`src/rtl/mem_arbiter.sv`:
```
// rtl/mem_arbiter.sv - four-phase DRAM arbiter for video, CPU and DMA requesters
// Define MEM_ARBITER_DMA_EN to enable the DMA port and its starvation counter.
module mem_arbiter #(
    parameter int DMA_STARVE = 7
) (
    input  logic        fclk,
    input  logic        rst,

    output logic        cend,
    output logic        pre_cend,

    input  logic        cpu_req,
    input  logic        cpu_rnw,
    input  logic        cpu_wrbsel,
    input  logic [20:0] cpu_addr,
    input  logic [7:0]  cpu_wrdata,
    output logic        cpu_strobe,

    input  logic        vid_req,
    input  logic [20:0] vid_addr,
    output logic        vid_strobe,

    input  logic        dma_req,
    input  logic        dma_rnw,
    input  logic        dma_wrbsel,
    input  logic [20:0] dma_addr,
    input  logic [7:0]  dma_wrdata,
    output logic        dma_ack,
    output logic        dma_strobe,

    output logic        dram_req,
    output logic        dram_rnw,
    output logic [20:0] dram_addr,
    output logic [7:0]  dram_wrdata,
    output logic        dram_bsel,

    input  logic [15:0] dram_rddata,
    output logic [15:0] rddata
);

    typedef enum logic [1:0] {
        OWN_NONE = 2'd0,
        OWN_VID  = 2'd1,
        OWN_CPU  = 2'd2,
        OWN_DMA  = 2'd3
    } owner_t;

    logic [1:0] phase;
    owner_t     owner_q;
    owner_t     owner_d;
    owner_t     winner;
    logic       cpu_pend;
    logic       cpu_comp;
    logic       dma_comp;
    logic       dma_first;

    always_ff @(posedge fclk) begin
        if (rst) begin
            phase <= 2'd0;
        end else begin
            phase <= phase + 2'd1;
        end
    end

    assign pre_cend = (phase == 2'd2);
    assign cend     = (phase == 2'd3);

    assign cpu_comp = cpu_pend | cpu_req;

`ifdef MEM_ARBITER_DMA_EN
    logic [3:0] starve_cnt;

    assign dma_comp  = dma_req;
    assign dma_first = (starve_cnt == 4'(DMA_STARVE));

    // Counts consecutive lost arbitrations; holds once DMA has earned priority.
    always_ff @(posedge fclk) begin
        if (rst) begin
            starve_cnt <= 4'd0;
        end else if (cend) begin
            if (dma_comp && (winner != OWN_DMA)) begin
                if (!dma_first) begin
                    starve_cnt <= starve_cnt + 4'd1;
                end
            end else begin
                starve_cnt <= 4'd0;
            end
        end
    end
`else
    logic unused_dma;

    assign dma_comp   = 1'b0;
    assign dma_first  = 1'b0;
    assign unused_dma = ^{dma_req, dma_rnw, dma_wrbsel, dma_addr, dma_wrdata, 4'(DMA_STARVE)};
`endif

    always_ff @(posedge fclk) begin
        if (rst) begin
            owner_q <= OWN_NONE;
        end else begin
            owner_q <= owner_d;
        end
    end

    always_comb begin
        winner  = OWN_NONE;
        owner_d = owner_q;
        if (vid_req) begin
            winner = OWN_VID;
        end else if (dma_comp && dma_first) begin
            winner = OWN_DMA;
        end else if (cpu_comp) begin
            winner = OWN_CPU;
        end else if (dma_comp) begin
            winner = OWN_DMA;
        end
        if (cend) begin
            owner_d = winner;
        end
    end

    // A grant to the CPU clears the latch even if cpu_req is still high on that edge.
    always_ff @(posedge fclk) begin
        if (rst) begin
            cpu_pend <= 1'b0;
        end else if (cend && (winner == OWN_CPU)) begin
            cpu_pend <= 1'b0;
        end else if (cpu_req) begin
            cpu_pend <= 1'b1;
        end
    end

    always_ff @(posedge fclk) begin
        if (rst) begin
            dram_addr   <= 21'd0;
            dram_rnw    <= 1'b0;
            dram_bsel   <= 1'b0;
            dram_wrdata <= 8'd0;
        end else if (cend) begin
            case (winner)
                OWN_VID: begin
                    dram_addr   <= vid_addr;
                    dram_rnw    <= 1'b1;
                    dram_bsel   <= 1'b0;
                    dram_wrdata <= 8'd0;
                end
                OWN_CPU: begin
                    dram_addr   <= cpu_addr;
                    dram_rnw    <= cpu_rnw;
                    dram_bsel   <= cpu_wrbsel;
                    dram_wrdata <= cpu_wrdata;
                end
`ifdef MEM_ARBITER_DMA_EN
                OWN_DMA: begin
                    dram_addr   <= dma_addr;
                    dram_rnw    <= dma_rnw;
                    dram_bsel   <= dma_wrbsel;
                    dram_wrdata <= dma_wrdata;
                end
`endif
                default: begin
                end
            endcase
        end
    end

    assign dram_req   = !rst && (owner_q != OWN_NONE) && (phase == 2'd0);
    assign cpu_strobe = !rst && cend && (owner_q == OWN_CPU) && dram_rnw;
    assign vid_strobe = !rst && cend && (owner_q == OWN_VID);

`ifdef MEM_ARBITER_DMA_EN
    assign dma_ack    = !rst && (owner_q == OWN_DMA) && (phase == 2'd0);
    assign dma_strobe = !rst && cend && (owner_q == OWN_DMA) && dram_rnw;
`else
    assign dma_ack    = 1'b0;
    assign dma_strobe = 1'b0;
`endif

    assign rddata = dram_rddata;

endmodule

```
`config.mk`:
```
export PLATFORM = ihp-sg13g2
export DESIGN_NAME = mem_arbiter
export DESIGN_NICKNAME = d
export VERILOG_FILES = /design/src/rtl/mem_arbiter.sv
export SDC_FILE = /design/constraint.sdc
export NUM_CORES = 1
export LEC_CHECK = 0
export BUFFER_PORTS_ARGS = -buffer_cell sg13g2_buf_1
export CORE_AREA = 30 30 121 124
export CTS_CLUSTER_SIZE = 4
export DETAILED_ROUTE_END_ITERATION = 10
export DIE_AREA = 0 0 151 154
export PLACE_DENSITY = 0.89
export SLEW_MARGIN = 20
export SYNTH_ARGS = -nofsm -noshare
export SYNTH_HDL_FRONTEND = slang
export SYNTH_SLANG_ARGS = --single-unit
```
`constraint.sdc`:
```
create_clock -name fclk -period 2.2 [get_ports fclk]
set_clock_uncertainty 0.15 [all_clocks]
set_input_delay 0.44 -clock fclk [delete_from_list [all_inputs] [get_ports fclk]]
set_output_delay 0.44 -clock fclk [all_outputs]
set_load 0.02 [all_outputs]
```
==> results.md, run 1 <==
* Status: finished clean
* CP startpoint kind: input port
* DR pass1 iterations at 4
* Crit path time final at between 1.5 and 2 ns
* Post-route setup TNS at 0 ns
* Crit path required time at roughly 1.6 ns
* Clock transition at path regs at 0.04 ns
* Clk Latency, worst-skew pair at between 0.2 and 0.25 ns
* Tap Cells at 0
* Aggregate global routing overflow at 0
* Crit-path slowest cell: nand3b_1
* Share of cells above drive strength 1 at around 3.5%
* GRT Util Overall at under 10%
* FF+latch count, synth at 36
* Main combinational cell family by area after synthesis: simple AND/OR/NAND/NOR gates
* Cell internal pwr at between 1 and 1.5 mW
* Commonest non-fill, non-tap cells in the layout: 119 x buf_1, 41 x o21ai_1, 36 x inv_1, 36 x dfrbpq_1, 36 x tiehi
* Die height at ~150 um
* Top Ports at 158
* Fin crit share at 73.6%
* Most used cell along the critical path: buf_1
* Die Width at approximately 150 um
* Post-cts resize count at 0
* # port buffers at slightly above 90
* Initial DRC count at roughly 100
* H-tree levels at 3
* DR WL Metal4 at a little over 70 um
* Netlist cell types at 27
* Part of the power in combinational logic at 9.1%
* DR vias at slightly below 2000
* Hold-fix buffers, CTS at 0
* Starting Density at around 46%
* Worst Path Arrival at 1.03 ns
* Core Region at just over 8000 um^2
* Sequential area share after synthesis at 47.1%
* Hold Vio Cnt, Final at 0
* PwrDens at 295 nW/um^2
* Cells along the critical path: buf_1 -> nand3b_1 -> nor3_1 -> buf_1
* Post-synthesis simple-gate area fraction at between 20% and 30%
* Leakage at 247 nW
* Relative slew slack at 87.7%
* Number of diodes at 0
* Die ar. at between 20000 and 25000 um^2
* Post-CTS Repair Setup Buffers at 0
* Total length of routed wires at 9.69 mm
* Slew of the pin with the lowest slew margin at 0.309 ns
* Num rows at 24
* Reg power frac at between 60% and 70%
* Initial antenna violation count at 0
* Cells after Synth at between 200 and 250
* Vias in the first global route at 2028
* Drc violations at 0
* Post-synthesis mux area share at 0.484%
* Avg WL per Cell at 26.3 um
* Metal3 routed WL at about 4.5 mm
* Compound-cell area share of the yosys netlist at a little over a tenth
* RSZ-0062 raised after global routing: no
* Commonest non-fill, non-tap cell in the layout: buf_1
* First-pass GRT wire length at 13.8 mm
* Fmax achieved at roughly 620 MHz
* CP max stage delay at 0.18 ns
* Number of synthesis warnings at 1
* Final worst slack at around 0.58 ns
* Post-route ant nets at 0
* Avg Vias per Cell at 5.23
* CTS buffer count at 9
* Avg Cell Area, Syn at 15.6 um^2
* TritonCTS clock tree: done
* Psw at 0.247 mW
* Critical path endpoint category: primary output
* Cell Area, Synth at around 3700 um^2
* CP max FO at 7
* Post-synthesis xor/xnor area fraction at less than 1%
* RePlAce Congestion at between 0.5 and 0.6
* Maximum clock path buffer count at 2
* WL Metal2 at 5.13 mm
* Switch share at approximately 18%
* Clock power frac at about 23%
* Crit path kind: input port to primary output
* Worst slack at placement at approximately 0.53 ns
* Largest net degree at the start of global routing at 9
* Synthesis-to-layout area growth at 22.7%
* Root buffer cell: buf_4
* Hold Crit Class: flop to flop
* Pins over their fanout limit at 0
* Pins over their slew limit at 0
* Worst ir drop on vdd at approximately 12 mV
* Final nets at about 470
* DP HPWL at between 8 and 9 mm
* Finish-stage setup viols at 0
* Clock Sinks at 36
* Max_cap viols at 0
[cells by family after synthesis]
logic type | after synthesis
AND/OR/NAND/NOR | 84
buffers and inverters | 73
AO/OA/AOI/OAI | 43
flip-flops | 36
other | 2
XOR/XNOR | 1
multiplexers | 1
[path summary, 6_finish.rpt]
path / from / to / slack [ns] / cells after the start
max: rst / cpu_strobe / 0.58 / 4
min reg2reg: dram_wrdata[6] / dram_wrdata[6] / 0.15 / 2
min: dram_wrdata[6] / dram_wrdata[6] / 0.15 / 2
max reg2reg: phase[1] / dram_bsel / 0.76 / 6
[sequential cells by signal (all words and copies together), names as in the netlist]
name,flops
dram_addr,21
dram_wrdata,8
owner_q,2
phase,2
cpu_pend,1
dram_bsel,1
dram_rnw,1
[critical path: cells and delay by family]
family / cells / cell delay, ns
buf+inv: 2 / 0.27
simple gates: 2 / 0.32
[synthesized netlist by cell type (all sizes together)]
cell | count | area share, %
a21oi | 2 | 0.48
and3 | 1 | 0.34
buf | 40 | 12
dfrbpq | 36 | 47
inv | 33 | 4.8
mux2 | 1 | 0.48
nand2 | 3 | 0.68
nand3 | 21 | 5.1
nand3b | 1 | 0.34
nand4 | 21 | 6.1
nor2 | 5 | 0.97
nor2b | 1 | 0.24
nor3 | 5 | 1.2
nor4 | 4 | 1.5
o21ai | 41 | 9.9
or2 | 1 | 0.24
or4 | 21 | 8.1
tiehi | 1 | 0.19
tielo | 1 | 0.19
xnor2 | 1 | 0.39
[power by group through the flow]
stage / combinational [mW] / sequential [mW] / clock (mW)
after global placement: 0.120 / 0.931 / 0
after floorplan: 0.0855 / 0.940 / 0
after global routing: 0.137 / 0.922 / 0.342
after detailed placement: 0.122 / 0.932 / 0
after CTS: 0.123 / 0.921 / 0.323
final: 0.123 / 0.921 / 0.311
[final cells by class]
type                       instances  area [um^2]
clock inverter                     4         21.8
tie                               38          276
clock buffer                       9          131
timing repair buffer             120          873
sequential                        36         1760
multi-input combinational        129         1350
inverter                          33          181
fill                             455         3630
[through the flow]
stage                     std cells  power [mW]  utilization [%]  hold WS, ns  cell area, um^2
after global routing            369        1.40             55.9        0.161             4600
after detailed placement        356        1.05             54.0        0.137             4450
after CTS                       369        1.37             55.9        0.149             4600
after floorplan                 276        1.03                -        0.145             4010
after global placement          356        1.05             54.0        0.129             4450
final                           369        1.36             55.9        0.145             4600
[routing by layer]
| metal | vias to the layer above | GRT usage, % | part of all wire (%) |
|---|---|---|---|
| Metal1 | 1065 | - | - |
| Metal5 | - | 0 | 0 |
| Metal3 | 20 | 9.17 | 46 |
| Metal4 | 0 | 0.0389 | 0.74 |
| Metal2 | 846 | 13.5 | 53 |
No activity file was read; power rests on OpenSTA's default activity.
==> run 2, diff against run 1 <==
Settings changed: ABC_AREA set to 1, CORE_AREA 30 30 121 124 to 30 30 130 133, DIE_AREA 0 0 151 154 to 0 0 160 163, PLACE_DENSITY 0.89 to 0.82.
Clock period 2.2 ns to 1.4 ns, I/O delays scaled along.
==> run 2 against run 1 <==
Compared with the run above: non-clock buffer count decreased by 3; worst hold slack got worse by 0.064 ns; final cell count increased by 16%; critical endpoint is now vid_strobe; highest routed layer unchanged.
==> results.md, run 2 <==
* Hold Slack at 0.0815 ns (-0.0635 ns)
* Vias in the first global route at 2007 (-1.0%)
* # port buffers at 91 (unchanged)
* Reg2reg start: phase[0]
* End of the worst hold path: dram_wrdata[7]
* Pins over their fanout limit at 0 (unchanged)
* Pins over their slew limit at 0 (unchanged)
* Starting Density at 39.5% (-6.0 points)
* Max reg flops at 21 (unchanged)
* Tap Cells at 0 (unchanged)
* Root buffer cell: buf_4
* Cells after Synth at 296 (+23%)
* Avg WL per Cell at 24.0 um (-8.7%)
* Hold Vio Cnt, Final at 0 (unchanged)
* Die ar. at 26100 um^2 (+12%)
* Number of synthesis warnings at 1 (unchanged)
* DR pass1 iterations at 4 (unchanged)
* PnR Total Power at 2.22 mW (+64%)
* Initial DRC count at 107 (+5.9%)
* Commonest non-fill, non-tap cell in the layout: buf_1
* Final instance area at 5030 um^2 (+9.4%)
* Num rows at 27 (+13%)
* Main synth FF type: dfrbpq_1
* RePlAce Congestion at 0.558 (-5.2%)
* Biggest area consumer among synthesized cells: dfrbpq_1
* Hold Crit Class: input port to flop
* Final nets at 531 (+13%)
* Die Width at 160 um (+6.0%)
* Top post-synthesis cells by count: 58 x nor2_1, 38 x nand2_1, 36 x dfrbpq_1, 34 x nor2b_1, 23 x inv_1
* Share of cells above drive strength 1 at 12.6% (+9.1 points)
* Worst Path Arrival at 0.84 ns (-0.19 ns)
* Number of cells on the worst hold path at 3 (+1)
* Synthesis-to-layout area growth at 25.5%
* Avg Cell Area, Syn at 13.5 um^2 (-13%)
* Largest Register: dram_addr
* Dpl cell area at 4810 um^2 (+8.2%)
* Crit-path slowest cell: dfrbpq_1
* R2R Setup Slk at 0.18 ns (-0.58 ns)
* Clock transition at path regs at 0.04 ns (about the same)
* Cells along the critical path: nand2_2 -> nor4_1 -> buf_1
* Commonest non-fill, non-tap cells in the layout: 106 x buf_1, 58 x nor2_1, 38 x nand2_1
* Top Ports at 158 (unchanged)
* Number of diodes at 0 (unchanged)
* Critical path endpoint category: primary output
* Worst reg2reg path depth at 7 (+1)
* Cell Area, Synth at 4010 um^2 (+7.0%)
* Largest net degree at the start of global routing at 9 (unchanged)
* Drc violations at 0 (unchanged)
* Maximum clock path buffer count at 2 (unchanged)
* Hold_sp: cpu_wrdata[7]
* Status: finished clean
* CP max stage delay at 0.23 ns (+0.05 ns)
* DR vias at 1989 (+3.0%)
* CP max FO at 5 (-2)
* Fill cells at 634 (+39%)
* Initial antenna violation count at 0 (unchanged)
* Most common cell in the synthesized netlist: nor2_1
* Core Region at 10100 um^2 (+23%)
* Leakage at 337 nW (+36%)
* Aggregate global routing overflow at 0 (unchanged)
* Relative slew slack at 88.5% (+0.85 points)
* Crit path time final at about 1.3 ns
* Die height at 163 um (+5.8%)
* DP HPWL at 8.73 mm (+5.6%)
* Max_cap viols at 0 (unchanged)
* First-pass GRT wire length at 14.7 mm (+6.7%)
* CTS buffer count at 9 (unchanged)
* Total length of routed wires at 10.3 mm (+6.2%)
* Crit path kind: flop to primary output
* Reg-to-reg critical path endpoint: dram_addr[17]
* Slew of the pin with the lowest slew margin at 0.287 ns (-0.0213 ns)
* Top cells by area, synth: dfrbpq_1 44%, nor2_1 11%, nor2b_1 7.7%
* Worst ir drop on vdd at 4.26 mV (-65%)
* PwrDens at 442 nW/um^2 (+50%)
* Post-route setup TNS at 0 ns (unchanged)
* Sequential area share after synthesis at 44.0% (-3.1 points)
* GRT Util Overall at 5.32% (-0.25 points)
* CP startpoint kind: flop
* Crit path required time at 0.97 ns (-0.64 ns)
* Avg Vias per Cell at 4.64 (-11%)
* Fmax achieved at between 700 and 800 MHz
* FF+latch count, synth at 36 (unchanged)
* Yosys top cell area share at 44.0% (-3.1 points)
* Post-layout util at 49.6% (-6.3 points)
* Clk Latency, worst-skew pair at 0.22 ns (about the same)
* Clock Sinks at 36 (unchanged)
* Fin crit share at slightly above 90%
* Largest regs: dram_addr (21), dram_wrdata (8)
* Finish-stage setup viols at 0 (unchanged)
* RSZ-0062 raised after global routing: no
* Post-route ant nets at 0 (unchanged)
* H-tree levels at 3 (unchanged)
* TritonCTS clock tree: done
* Netlist cell types at 23 (-15%)
==> run 2: cell count changes after synthesis, moves of 12 or more <==
cell	delta
nand2b_1	+12
or4_1	-21
nand2_1	+36
o21ai_1	-40
nor2_1	+53
nand4_1	-21
nor2b_1	+33
==> run 2: logic make-up after synthesis <==
logic type	after synthesis	share of synthesized area, %
other	2	0.362
and+or+nand+nor	187	40.8
DFF	36	44.0
buffers and inverters	57	11.5
AOI/OAI and AO/OA	14	3.30
==> run 2: final cells by class <==
type | count | area, um^2 | share of cell area (%)
multi-input cells | 201 | 1770 | 35.1
flip-flops and latches | 36 | 1760 | 35.1
repair buffers | 117 | 938 | 18.7
tie cells | 38 | 276 | 5.48
inverters | 24 | 132 | 2.63
clock buffers | 9 | 131 | 2.60
clock inverters | 4 | 21.8 | 0.433
==> run 2: worst max path at each step <==
stage                        start  depth (start not counted)  slack (ns)            end
after global routing      phase[0]                          3        0.03     vid_strobe
after floorplan                rst                          2        0.24     vid_strobe
after detailed placement   vid_req                          7        0.05   dram_addr[7]
after CTS                 phase[0]                          7        0.07   dram_addr[7]
after global placement     vid_req                          7        0.08  dram_addr[20]
final                     phase[0]                          3        0.13     vid_strobe
==> run 2: critical path: cells and delay by family (launching register included) <==
| family | cells | cell delay [ns] |
|---|---|---|
| DFF | 1 | 0.23 |
| and+or+nand+nor | 2 | 0.23 |
| buffers and inverters | 1 | 0.16 |
==> run 2: routing by layer <==
layer,GRT usage (%),wire length (um)
Metal4,0,194
Metal5,0,0
Metal2,13.5,5570
Metal3,8.38,4530
==> run 2: where the power goes <==
part | internal (mW) | total, mW | switching (mW)
registers | 1.44 | 1.45 | 0.0132
logic | 0.125 | 0.276 | 0.152
clock network | 0.244 | 0.494 | 0.249
==> run 2: metrics by stage <==
stage	cells	worst slack, ns
after floorplan	332	0.235
after global placement	409	0.0830
after detailed placement	409	0.0475
after CTS	422	0.0687
after global routing	429	0.0311
final	429	0.127
==> run 2: repair_timing <==
| item | CTS | global route |
|---|---|---|
| endpoints found under the setup margin | 0 | 11 |
| hold buffers | 0 | 0 |
| setup buffers | 0 | 7 |
| resized for setup | 0 | 0 |
